$ cat src/rtl/aes_prng_sched.sv
// Reseed/launch/completion sequencer for the masked AES core and its PRNG.
// Optional RUN watchdog is compiled in with `define AES_SCHED_WATCHDOG_EN.
module aes_prng_sched #(
    parameter int RESEED_PERIOD = 1024,
    parameter int CNT_W         = 16,
    parameter int WDOG_CYCLES   = 64
) (
    input  logic             clk,
    input  logic             nrst,
    input  logic [79:0]      seed_in,
    input  logic             seed_valid,
    output logic             seed_ready,
    input  logic             in_valid,
    output logic             in_ready,
    output logic             out_valid,
    input  logic             out_ready,
    output logic             aes_valid_in,
    input  logic             aes_ready,
    input  logic             aes_cipher_valid,
    output logic [79:0]      prng_seed,
    output logic             prng_start_reseed,
    output logic             prng_out_ready,
    input  logic             prng_out_valid,
    input  logic             prng_busy,
    output logic             need_seed,
    output logic [CNT_W-1:0] enc_count,
    output logic [1:0]       err
);

    // state     | meaning
    // SEED_WAIT | no valid seed; host must supply one
    // RS_START  | one-cycle reseed strobe to the PRNG
    // RS_WAIT   | PRNG reseeding; first cycle ignored
    // READY     | randomness valid, accepting requests or a voluntary seed
    // LAUNCH    | presenting the request to the core
    // RUN       | core busy encrypting
    // DONE      | ciphertext valid, waiting for host
    // ERR       | dropout or watchdog; only a new seed recovers
    typedef enum logic [2:0] {
        SEED_WAIT, RS_START, RS_WAIT, READY, LAUNCH, RUN, DONE, ERR
    } state_t;

    localparam logic [CNT_W-1:0] PERIOD_C = CNT_W'(RESEED_PERIOD);

    if (longint'(RESEED_PERIOD) < 0 || longint'(RESEED_PERIOD) >= (longint'(1) << CNT_W)) begin : g_bad_period
        $error("RESEED_PERIOD must lie in [0, 2**CNT_W)");
    end
    if (WDOG_CYCLES < 1) begin : g_bad_wdog
        $error("WDOG_CYCLES must be at least 1");
    end

    state_t           state, state_nx;
    logic             rs_seen;
    logic [79:0]      seed_q;
    logic [CNT_W-1:0] cnt_q, cnt_nx, cnt_inc;
    logic             err_rd, err_rd_nx;
    logic             err_wd;
    logic             wd_fire;

    assign seed_ready        = (state == SEED_WAIT) || (state == READY) || (state == ERR);
    assign in_ready          = (state == READY) && prng_out_valid && !(seed_valid && in_valid);
    assign out_valid         = (state == DONE);
    assign aes_valid_in      = (state == LAUNCH);
    assign prng_out_ready    = (state == LAUNCH) || (state == RUN);
    assign prng_start_reseed = (state == RS_START);
    assign need_seed         = (state == SEED_WAIT);
    assign prng_seed         = seed_q;
    assign enc_count         = cnt_q;
    assign err               = {err_wd, err_rd};

    assign cnt_inc = (cnt_q == '1) ? cnt_q : cnt_q + CNT_W'(1);

    always_comb begin
        state_nx  = state;
        cnt_nx    = cnt_q;
        err_rd_nx = err_rd;
        case (state)
            SEED_WAIT: begin
                if (seed_valid) begin
                    state_nx = RS_START;
                    cnt_nx   = '0;
                end
            end
            RS_START: state_nx = RS_WAIT;
            RS_WAIT: begin
                if (rs_seen && !prng_busy && prng_out_valid) state_nx = READY;
            end
            READY: begin
                // a pending seed always beats a pending request
                if (seed_valid) begin
                    state_nx = RS_START;
                    cnt_nx   = '0;
                end else if (in_valid && in_ready) begin
                    state_nx = LAUNCH;
                end
            end
            LAUNCH: begin
                if (!prng_out_valid) begin
                    state_nx  = ERR;
                    err_rd_nx = 1'b1;
                end else if (aes_ready) begin
                    state_nx = RUN;
                end
            end
            RUN: begin
                if (!prng_out_valid) begin
                    state_nx  = ERR;
                    err_rd_nx = 1'b1;
                end else if (aes_cipher_valid) begin
                    state_nx = DONE;
                end else if (wd_fire) begin
                    state_nx = ERR;
                end
            end
            DONE: begin
                if (out_ready) begin
                    cnt_nx = cnt_inc;
                    if (RESEED_PERIOD != 0 && cnt_inc == PERIOD_C) state_nx = SEED_WAIT;
                    else                                           state_nx = READY;
                end
            end
            ERR: begin
                if (seed_valid) begin
                    state_nx  = RS_START;
                    err_rd_nx = 1'b0;
                    cnt_nx    = '0;
                end
            end
            default: state_nx = SEED_WAIT;
        endcase
    end

    always_ff @(posedge clk or negedge nrst) begin
        if (!nrst) begin
            state   <= SEED_WAIT;
            rs_seen <= 1'b0;
            seed_q  <= '0;
            cnt_q   <= '0;
            err_rd  <= 1'b0;
        end else begin
            state   <= state_nx;
            rs_seen <= (state == RS_WAIT);
            cnt_q   <= cnt_nx;
            err_rd  <= err_rd_nx;
            if (seed_valid && seed_ready) seed_q <= seed_in;
        end
    end

`ifdef AES_SCHED_WATCHDOG_EN
    localparam int              WD_W    = $clog2(WDOG_CYCLES + 1);
    localparam logic [WD_W-1:0] WD_LAST = WD_W'(WDOG_CYCLES - 1);

    logic [WD_W-1:0] wd_cnt;

    // fires on the edge that would bring the count to WDOG_CYCLES
    assign wd_fire = (state == RUN) && (wd_cnt == WD_LAST) && prng_out_valid && !aes_cipher_valid;

    always_ff @(posedge clk or negedge nrst) begin
        if (!nrst) begin
            wd_cnt <= '0;
            err_wd <= 1'b0;
        end else begin
            if (state == RUN) wd_cnt <= wd_cnt + WD_W'(1);
            else              wd_cnt <= '0;
            if (wd_fire)                          err_wd <= 1'b1;
            else if (state == ERR && seed_valid)  err_wd <= 1'b0;
        end
    end
`else
    assign wd_fire = 1'b0;
    assign err_wd  = 1'b0;
`endif

endmodule

$ cat config.mk
export PLATFORM = ihp-sg13g2
export DESIGN_NAME = aes_prng_sched
export DESIGN_NICKNAME = d
export VERILOG_FILES = /design/src/rtl/aes_prng_sched.sv
export SDC_FILE = /design/constraint.sdc
export NUM_CORES = 1
export LEC_CHECK = 0
export ABC_AREA = 1
export ABC_CLOCK_PERIOD_IN_PS = 1650
export BUFFER_PORTS_ARGS = -buffer_cell sg13g2_buf_2
export CAP_MARGIN = 5
export CORE_ASPECT_RATIO = 0.5
export CORE_MARGIN = 20
export CORE_UTILIZATION = 41
export DETAILED_ROUTE_END_ITERATION = 8
export HOLD_SLACK_MARGIN = 0.03
export PLACE_DENSITY = 0.79
export SYNTH_ARGS = -nofsm -noshare
export SYNTH_HDL_FRONTEND = slang
export SYNTH_SLANG_ARGS = --single-unit
$ cat constraint.sdc
create_clock -name clk -period 1.65 [get_ports clk]
set_input_delay 0.4125 -clock clk [delete_from_list [all_inputs] [get_ports clk]]
set_output_delay 0.4125 -clock clk [all_outputs]
set_load 0.005 [all_outputs]
# Yosys cells after proc, flatten, opt, wreduce, memory -nomap -nowiden
# Cells that the tools add are included.
dict set report word_totals {
  input_bits 89
  output_inout_bits 105
  regBits 101
}
dict set report classes {
  eq_ne 18
  n_reduce_logical 21
  n_mux 18
  n_addsub 1
}
# op n
set op_table {}
lappend op_table {{$mux W16} 3}
lappend op_table {{$pmux W16 S2} 1}
lappend op_table {{$mux W3} 9}
lappend op_table {{$pmux W3 S7} 1}
lappend op_table {{$add A16 B1 Y16 const B} 1}
lappend op_table {{$eq A16 B11 Y1 const B} 1}
lappend op_table {{$eq A16 B16 Y1 const B} 1}
lappend op_table {{$eq A3 B3 Y1 const B} 4}
lappend op_table {{$logic_and A1 B1 Y1} 7}
lappend op_table {{$eq A3 B2 Y1 const B} 2}
lappend op_table {{$ne A2 B1 Y1 const B} 3}
lappend op_table {{$ne A2 B2 Y1 const B} 3}
lappend op_table {{$ne A3 B3 Y1 const B} 2}
lappend op_table {{$reduce_and A3 Y1} 2}
lappend op_table {{$reduce_and A6 Y1} 1}
lappend op_table {{$reduce_bool A2 Y1} 2}
lappend op_table {{$reduce_or A2 Y1} 2}
lappend op_table {{$eq A3 B1 Y1 const B} 1}
lappend op_table {{$logic_not A3 Y1} 1}
lappend op_table {{$logic_or A1 B1 Y1} 3}
lappend op_table {{$ne A3 B2 Y1 const B} 1}
lappend op_table {{$reduce_or A3 Y1} 1}
lappend op_table {{$logic_not A1 Y1} 2}
lappend op_table {{$mux W1} 2}
lappend op_table {{other kinds (2)} 2}

# Longest topological paths before layout
# Gate-level depths: netlist of the first run.
dict set report logic_depth {
  word_depth 7
  depth_mapped 12
}

# Least setup slack after synthesis of the first run
# No wires, ideal clock.
dict set report synth_timing {
  path_type {reg-to-reg}
  start {register cnt_q[0], in the netlist enc_count[0]}
  end {register cnt_q[8], in the netlist enc_count[8]}
  path_buffers 2
  required_time_ns 1.520
  synth_period_minus_slack_ns 1.650
  slack_ns 0.000
  arrival_time_ns 1.520
  path_stages_with_launch 13
  path_cell_list {dfrbpq_1 -> nand2_2 -> nor3_2 -> nand4_1 -> nor3_2 -> nand4_1 -> nor3_2 -> nand3_1 -> buf_4 -> buf_8 -> o21ai_1 -> nand2_1 -> o21ai_1}
}
dict set report synth_via {
  elab_chain_cells 4
  word_cells_on_any_way 5
  cone_classes {add/sub (1); eq/ne (1); mux (3)}
}
# item line_no
set synth_lines {}
lappend synth_lines {{start, declared} 55} ;# logic [CNT_W-1:0] cnt_q, cnt_nx, cnt_inc;
lappend synth_lines {{start signal, assigned} 143} ;# cnt_q <= cnt_nx;
lappend synth_lines {{$add A16 B1 Y16 / $eq A16 B16 Y1 (equally long branches)} 71} ;# assign cnt_inc = (cnt_q == '1) ? cnt_q : cnt_q + CNT_W'(1);
lappend synth_lines {{$mux W16 *} 71}
lappend synth_lines {{$mux W16 *} 116} ;# if (out_ready) begin
lappend synth_lines {{$pmux W16 S2 *} 77} ;# case (state)
# Every way passes the cells marked *; elsewhere a longest branch is shown, timed or not. The select of a mux whose other input is x is not followed.
# A chain may end at the register's enable or synchronous reset.

# Final worst setup path of the first run
dict set report layout_timing {
  start {register cnt_q[0], in the netlist enc_count[0]}
  end {register cnt_q[0], in the netlist enc_count[0]}
}
# The elaborated chain is that of the path after synthesis.

==> qor.yml, run 1 <==
fin_crit_ps: 1750
r2r_cells: 20
clock-sinks: 101
yosys_register_bits: 101
drive_gt1_frac: 0.359
critPathKind: "flip-flop to flip-flop"
drt_iter0_drc: 202
gp_congestion: 0.482
synth_cells: 350
post-dp-hpwl_mm: 15.3
cts-buffers-inserted: 17
clk_path_buf_depth: 2
metal2_usage: 0.223
r2r_start: "enc_count[0]"
synthesis.nets: 439
die_h_um: 138
fin_ws_ps: -104
die_area_um2: 32300
min_path_cells: 2
finalNetCount: 714
grt_max_degree: 17
cp_max_fo: 4
drcViolationCount: 0
synthDominantCellAreaShare: 0.635
path_clk_slew_ps: 30
violations: "max-fanout violations, negative setup slack"
hp-class: "input port to flip-flop"
grt_pass1_wl_mm: 27.4
yosysTopAreaCell: "dfrbpq_1"
power.density_nw_per_um2: 928
p_sw_frac: 0.215
yosysMostFrequentCell: "dfrbpq_1"
grt.overflow.total: 0
max_freq_mhz: 570
yosysSeqAreaShare: 0.635
tightest_slew_ps: 260
avgViaCountPerCell: 5.55
grt_usage: 0.0749
grt.busiest_layer: "Metal2"
rsz0062_at_grt: "true"
worstHoldStart: "prng_out_valid"
numPortBuffers: 192
r2r_setup_slack_ps: -100
drv_fanout: 1
yosys-top-cells-area: "dfrbpq_1, mux2_1, nand2_1"
dpl_cell_area_um2: 9760
grt_pass1_vias: 3558
ir_drop_v: 0.0119
drv_cap: 0
diodes: 0
nWellTaps: 0
clk_latency_ps: 290
fillers: 930
ys_types: 24
r2r-end: "enc_count[0]"
hold_path_end: "err_rd"
die_w_um: 235
drv_slew: 0
power.internal_mw: 7.92
fin_crit_sh: 1.06
status: "finished with violations"
synthTopCellsByCount: "dfrbpq_1, mux2_1, nand2_1"
rows: 25
clock_power_share: 0.220
start_kind: "flip-flop"
wl_mm: 19.0
core_area_um2: 18400
endpoint_kind: "flip-flop"
ant_nets: 0
finalInstanceArea_um2: 10900
maxSlewHeadroom: 0.896
firstDrtPassIters: 4
p_leak_nw: 556
required_ps: 1810
fin_skew_ps: 4.89
root_buffer: "buf_8"
setup_viol: 5
combPwrFrac: 0.271
synthFlopType: "dfrbpq_1"
avgSynthCellArea_um2: 22.3
grt_antenna_before_repair: 0
htreeDepth: 4
io_pins: 194
syn_area_um2: 7800
grtUsagemetal4: 0
placed_cells: 572
p_seq_frac: 0.509
num_vias: 3542
hold_viol: 0
initial_core_util: 0.424
worstPathArrival_ps: 1920
use_metal3: 0.0912
wl_per_cell_um: 29.8
switchingPower_mw: 2.17
layout.cells.non_filler: 638
cts_tree: "built"
yosysWarnings: 1
area_growth_pct: 39.6
logic make-up after synthesis:
| family | after synthesis | share of synthesized area |
|---|---|---|
| other | 1 | 0.000931 |
| XOR/XNOR | 2 | 0.00372 |
| flip-flops | 101 | 0.635 |
| AO/OA/AOI/OAI | 38 | 0.0461 |
| multiplexers | 82 | 0.191 |
| buffers and inverters | 46 | 0.0393 |
| AND/OR/NAND/NOR | 80 | 0.0845 |
power groups by stage:
stage | clock network [mW] | registers (mW) | logic, mW
6_report | 2.22 | 5.13 | 2.74
5_1_grt | 2.34 | 5.21 | 2.97
4_1_cts | 2.26 | 5.15 | 2.65
3_5_place_dp | 0 | 5.17 | 2.63
3_3_place_gp | 0 | 5.14 | 2.59
2_1_floorplan | 0 | 5.13 | 1.33
worst max-delay path, cell delays in order, from the launching register on:
cell,delay (ps)
dfrbpq_2,200
buf_1,80
buf_1,80
buf_1,80
buf_1,80
buf_1,70
buf_1,70
buf_1,70
buf_1,70
buf_1,70
buf_1,70
buf_1,60
buf_1,70
buf_1,60
buf_1,60
buf_1,80
buf_1,80
buf_1,70
buf_1,80
inv_1,40
o21ai_1,80
per-layer routing:
layer | wire length, um | up-vias | part of all wire
Metal1 | - | 1827 | -
Metal2 | 12200 | 1624 | 0.64
Metal3 | 6160 | 91 | 0.32
Metal4 | 645 | 0 | 0.034
Metal5 | 0 | - | 0
sequential cells by signal, indices dropped and copies added (netlist names):
signal,flops
enc_count,16
err_rd,1
prng_seed,80
rs_seen,1
state,3
worst max path at each step:
stage	startpoint	end	slack [ps]	cells after the start
6_report	enc_count[0]	enc_count[0]	-100	20
5_1_grt	enc_count[0]	enc_count[0]	-240	21
4_1_cts	enc_count[1]	state[1]	20	11
3_5_place_dp	enc_count[1]	state[1]	8	11
3_3_place_gp	state[1]	prng_seed[16]	130	8
2_1_floorplan	enc_count[1]	enc_count[8]	7	12
final cells by class:
class	instances	area (um2)	area share
clock inverter	11	59.9	0.00550
clock buffer	21	778	0.0715
tie	1	7.26	0.000667
inverter	30	165	0.0152
sequential	101	4950	0.455
timing repair buffer	272	2360	0.217
multi-input combinational	202	2560	0.235
stage by stage:
step	hold WS (ps)	total power [mW]	utilization	setup WS (ps)	TNS, ps
2_1_floorplan	268	6.46	-	7.12	0
6_report	297	10.1	0.592	-104	-170
3_5_place_dp	285	7.81	0.531	8.12	0
5_1_grt	285	10.5	0.592	-236	-2320
3_3_place_gp	285	7.73	0.531	130	0
4_1_cts	282	10.1	0.577	21.3	0
placed cells by master (no fill, tap or decap), drive strengths merged:
cell type | netlist | layout
o21ai | 27 | 27
tielo | 1 | 1
mux2 | 82 | 82
a21o | 1 | 1
dfrbpq | 101 | 101
inv | 30 | 41
a221oi | 2 | 2
buf | 16 | 293
and3 | 1 | 1
nand3 | 6 | 6
and2 | 3 | 3
nand2 | 37 | 37
xnor2 | 2 | 2
nand2b | 3 | 3
nand4 | 2 | 2
a21oi | 8 | 8
nor3 | 10 | 10
nor2 | 18 | 18
timing repair:
action,CTS,global route
pin swaps,0,5
resized for setup,1,9
setup buffers,1,34
setup endpoints to repair,12,19
hold buffers,0,0
Power figures use the tool's default switching activity.
==> run 2: changes to the inputs <==
--- a/config.mk
+++ b/config.mk
@@ -12,6 +12,7 @@
 export CORE_ASPECT_RATIO = 0.5
 export CORE_MARGIN = 20
 export CORE_UTILIZATION = 41
+export CTS_BUF_LIST = sg13g2_buf_4 sg13g2_buf_8 sg13g2_buf_16
 export DETAILED_ROUTE_END_ITERATION = 8
 export HOLD_SLACK_MARGIN = 0.03
 export PLACE_DENSITY = 0.79
==> qor.yml, run 2 (synthesis results as in run 1) <==
finalNetCount: 714  # unchanged
wl_mm: 19.0  # about the same
numPortBuffers: 192  # unchanged
drv_fanout: 1  # unchanged
hp-class: "input port to flip-flop"
initial_core_util: 0.424  # unchanged
core_area_um2: 18400  # unchanged
gp_congestion: 0.482  # unchanged
r2r_cells: 20  # unchanged
p_leak_nw: 557  # +0.11%
root_buffer: "buf_8"
multi_input_area_um2: 2560  # unchanged
layout_commonest_cell: "buf_2"
nWellTaps: 0  # unchanged
fillers: 928  # -0.22%
setup_viol: 4  # -1
grt_pass1_wl_mm: 27.4  # unchanged
power.density_nw_per_um2: 927  # about the same
htreeDepth: 4  # unchanged
path_clk_slew_ps: 30  # about the same
setup_tns_ps: -151  # +18.5 ps
status: "finished with violations"
cp_max_fo: 4  # unchanged
ant_nets: 0  # unchanged
hold_viol: 0  # unchanged
rows: 25  # unchanged
layout_common_cells: "buf_2, dfrbpq_1, mux2_1, buf_1, inv_1"
grt.overflow.total: 0  # unchanged
die_w_um: 235  # unchanged
post-dp-hpwl_mm: 15.3  # unchanged
cts_tree: "built"
critPathKind: "flip-flop to flip-flop"
final-seq-area_um2: 4950  # unchanged
r2r_setup_slack_ps: -110  # about the same
grt_pass1_vias: 3561  # +0.084%
maxSlewHeadroom: 0.896  # unchanged
routed-wl-metal3_mm: 6.19  # +0.47%
rsz0062_at_grt: "true"
grt_max_degree: 17  # unchanged
drive_gt1_frac: 0.359  # unchanged
r2r_start: "enc_count[0]"
wirelength_metal2_mm: 12.2  # about the same
clk_latency_ps: 290  # about the same
largest_reg_flops: 80  # unchanged
wl_metal4_um: 602  # -6.7%
die_h_um: 138  # unchanged
placed_cells: 572  # unchanged
r2r-end: "enc_count[0]"
wl_per_cell_um: 29.8  # about the same
fin_crit_sh: 1.06  # +0.00186
min_path_cells: 2  # unchanged
tightest_slew_ps: 260  # +0.000477 ps
fin_skew_ps: 5.17  # +0.278 ps
io_pins: 194  # unchanged
drv_slew: 0  # unchanged
clock-sinks: 101  # unchanged
cts-buffers-inserted: 17  # unchanged
worstHoldStart: "prng_out_valid"
violations: "max-fanout violations, negative setup slack"
layout.cells.non_filler: 638  # unchanged
max_freq_mhz: 569  # -0.17%
grt_antenna_before_repair: 0  # unchanged
clk_path_buf_depth: 2  # unchanged
start_kind: "flip-flop"
avgViaCountPerCell: 5.58  # +0.45%
endpoint_kind: "flip-flop"
worstPathArrival_ps: 1920  # about the same
drv_cap: 0  # unchanged
drcViolationCount: 0  # unchanged
die_area_um2: 32300  # unchanged
area_growth_pct: 39.5  # about the same
required_ps: 1810  # about the same
grt_usage: 0.0749  # unchanged
hold_path_end: "err_rd"
drt_iter0_drc: 209  # +3.5%
firstDrtPassIters: 4  # unchanged
ir_drop_v: 0.0119  # about the same
num_vias: 3558  # +0.45%
fin_crit_ps: 1760  # +3.06 ps
fin_ws_ps: -107  # -3.06 ps
diodes: 0  # unchanged
==> run 2: changes by cell type in the layout (fill, tap and decap cells not counted) <==
| cell | previous run | this run |
|---|---|---|
| buf_1 | 77 | 73 |
| inv_1 | 40 | 44 |
==> run 2: worst max-delay path, cell delays in order, from the launching register on <==
cell      delay (ps)
dfrbpq_2         200
buf_1             80
buf_1             80
buf_1             80
buf_1             80
buf_1             70
buf_1             70
buf_1             70
buf_1             70
buf_1             70
buf_1             70
buf_1             60
buf_1             70
buf_1             60
buf_1             60
buf_1             80
buf_1             80
buf_1             70
buf_1             80
inv_1             40
o21ai_1           80
==> run 2: power by group <==
part | internal [mW] | switching [mW]
registers | 4.79 | 0.346
logic | 1.64 | 1.10
clock network | 1.48 | 0.730
==> run 2: worst max path at each step <==
stage	cells after the start	to	start
finish	20	enc_count[0]	enc_count[0]
global route	21	enc_count[0]	enc_count[0]
CTS	11	state[1]	enc_count[1]
detailed placement	11	state[1]	enc_count[1]
global placement	8	prng_seed[16]	state[1]
floorplan	12	enc_count[8]	enc_count[1]
==> run 2: metal layers <==
layer   vias up  GRT usage  share of wire
Metal4        0          0          0.032
Metal3       91     0.0913           0.33
Metal2     1637      0.223           0.64
Metal5        -          0              0
Metal1     1830          -              -
==> run 2: layout make-up <==
| type | instances | share of cell area |
|---|---|---|
| multi-input cells | 202 | 0.235 |
| clock inverters | 15 | 0.00751 |
| inverters | 30 | 0.0152 |
| repair buffers | 272 | 0.217 |
| flip-flops and latches | 101 | 0.455 |
| tie cells | 1 | 0.000667 |
| clock buffers | 17 | 0.0689 |
==> run 2: timing repair <==
action | in CTS | in global routing
resized for setup | 1 | 9
pin swaps | 0 | 5
setup buffers | 1 | 34
hold buffers | 0 | 0
endpoints found under the setup margin | 12 | 19
==> run 2: per-stage QoR <==
step / util / setup slack, ps / total power [mW] / hold slack (ps) / area (um2)
6_report: 0.592 / -107 / 10.1 / 297 / 10900
4_1_cts: 0.577 / 21.5 / 10.0 / 282 / 10600
2_1_floorplan: - / 7.12 / 6.46 / 268 / 7800
5_1_grt: 0.592 / -236 / 10.5 / 285 / 10900
3_5_place_dp: 0.531 / 8.12 / 7.81 / 285 / 9760
3_3_place_gp: 0.531 / 130 / 7.73 / 285 / 9750
==> run 3: changes to the inputs <==
--- a/config.mk
+++ b/config.mk
@@ -9,13 +9,16 @@
 export ABC_CLOCK_PERIOD_IN_PS = 1650
 export BUFFER_PORTS_ARGS = -buffer_cell sg13g2_buf_2
 export CAP_MARGIN = 5
+export CELL_PAD_IN_SITES_DETAIL_PLACEMENT = 1
+export CELL_PAD_IN_SITES_GLOBAL_PLACEMENT = 2
 export CORE_ASPECT_RATIO = 0.5
 export CORE_MARGIN = 20
-export CORE_UTILIZATION = 41
+export CORE_UTILIZATION = 29
 export CTS_BUF_LIST = sg13g2_buf_4 sg13g2_buf_8 sg13g2_buf_16
 export DETAILED_ROUTE_END_ITERATION = 8
+export GPL_ROUTABILITY_DRIVEN = 1
 export HOLD_SLACK_MARGIN = 0.03
-export PLACE_DENSITY = 0.79
+export PLACE_DENSITY = 0.83
 export SYNTH_ARGS = -nofsm -noshare
 export SYNTH_HDL_FRONTEND = slang
 export SYNTH_SLANG_ARGS = --single-unit
==> qor.yml, run 3 (synthesis results as in run 1) <==
ir_drop_v: 0.0114  # -4.7%
root_buffer: "buf_8"
top_layer_used: "Metal4"
nWellTaps: 0  # unchanged
drv_fanout: 1  # unchanged
clk_latency_ps: 300  # about the same
post-dp-hpwl_mm: 17.1  # +12%
clock-sinks: 101  # unchanged
maxSlewHeadroom: 0.904  # +0.00714
hold_viol: 0  # unchanged
clk_path_buf_depth: 2  # unchanged
final-seq-area_um2: 4950  # unchanged
fin_crit_sh: 0.979  # -0.0856
diodes: 0  # unchanged
grt_usage: 0.0636  # -0.0113
drv_slew: 0  # unchanged
power.density_nw_per_um2: 937  # +1.1%
rows: 29  # +16%
whs_ps: 298  # +0.915 ps
numPortBuffers: 192  # unchanged
cp_max_fo: 7  # +3
wl_metal4_um: 348  # -42%
cts-buffers-inserted: 17  # unchanged
fin_crit_ps: 1620  # -141 ps
fillers: 1698  # +83%
endpoint_kind: "flip-flop"
avgViaCountPerCell: 5.49  # -1.6%
initial_core_util: 0.307  # -0.117
power_mw: 10.1  # +0.17%
grt_antenna_before_repair: 0  # unchanged
setup_tns_ps: 0  # +151 ps
required_ps: 1810  # about the same
drt_iter0_drc: 195  # -6.7%
tightest_slew_ps: 242  # -17.9 ps
die_area_um2: 42400  # +31%
grt_pass1_vias: 3669  # +3.0%
ant_nets: 0  # unchanged
cts_tree: "built"
violations: "max-fanout violations"
rsz0062_at_grt: "true"
layout_common_cells: "buf_2, dfrbpq_1, mux2_1, inv_1, buf_1"
wirelength_metal2_mm: 14.1  # +16%
drcViolationCount: 0  # unchanged
area_growth_pct: 38.2
max_freq_mhz: 619  # +8.7%
io_pins: 194  # unchanged
layout_commonest_cell: "buf_2"
drive_gt1_frac: 0.386  # +0.0268
p_leak_nw: 940  # +69%
wl_per_cell_um: 33.6  # +13%
htreeDepth: 4  # unchanged
path_clk_slew_ps: 30  # about the same
grt_max_degree: 17  # unchanged
wl_mm: 20.7  # +8.9%
finalInstanceArea_um2: 10800  # -0.88%
die_h_um: 156  # +13%
grt.overflow.total: 0  # unchanged
dpl_cell_area_um2: 9850  # +0.89%
firstDrtPassIters: 4  # unchanged
die_w_um: 272  # +16%
grt_pass1_wl_mm: 29.5  # +7.9%
largest_reg_flops: 80  # unchanged
drv_cap: 0  # unchanged
num_vias: 3386  # -4.8%
holdBufCountCts: 0  # unchanged
routed-wl-metal3_mm: 6.24  # +0.82%
multi_input_area_um2: 2540  # -0.64%
core_area_um2: 25400  # +38%
start_kind: "flip-flop"
critPathKind: "flip-flop to flip-flop"
status: "finished with violations"
setup_viol: 0  # -4
worstPathArrival_ps: 1780  # -140 ps
layout.cells.non_filler: 617  # -3.3%
hp-class: "flip-flop to flip-flop"
gp_congestion: 0.457  # -5.2%
placed_cells: 576  # +0.70%
finalNetCount: 693  # -2.9%
fin_skew_ps: 5.79  # +0.616 ps
[run 3: power by group]
group	internal [mW]	total [mW]	switching, mW
clock	1.48	2.24	0.756
combinational	1.63	2.74	1.11
sequential	4.79	5.13	0.339
total	7.90	10.1	2.20
[run 3: layout make-up]
cell class / instances / area share
clock buffers: 17 / 0.0695
clock inverters: 15 / 0.00758
inverters: 30 / 0.0155
multi-input cells: 202 / 0.236
flip-flops and latches: 101 / 0.459
tie cells: 1 / 0.000673
repair buffers: 251 / 0.211
[run 3: worst max-delay path, stage by stage, from the launching register on]
cell	delay, ps
dfrbpq_2	190
nand2_2	50
nor3_2	120
nand4_1	190
nor3_2	130
nand4_1	160
nor3_2	160
nand3_1	120
buf_2	120
buf_8	80
o21ai_1	40
nand2_1	60
o21ai_1	40
[run 3: path summary, 6_finish.rpt]
kind / start / end / slack (ps) / cells past startpoint
max: enc_count[1] / enc_count[1] / 30 / 12
min: err_rd / err_rd / 300 / 2
max reg2reg: enc_count[1] / enc_count[1] / 30 / 12
min reg2reg: err_rd / err_rd / 300 / 2
max in group asynchronous: nrst / prng_seed[61] / 720 / 5
min in group asynchronous: nrst / prng_seed[57] / 470 / 2
[run 3: routing by layer]
metal,global-route usage,vias up
Metal1,-,1793
Metal2,0.194,1555
Metal3,0.0736,38
Metal4,0.00166,0
Metal5,0,-
[run 3: metrics by stage]
stage / setup slack (ps) / utilization
6_report: 34.0 / 0.425
5_1_grt: -116 / 0.425
2_1_floorplan: 7.12 / -
4_1_cts: 0.783 / 0.421
3_3_place_gp: 94.7 / 0.388
3_5_place_dp: 10.7 / 0.388
[run 3: repair_timing]
action                                  4_1_cts  5_1_grt
setup buffers                                 0        9
gates resized for setup                       0       10
endpoints found under the setup margin        0       14
hold endpoints to repair                      0        0
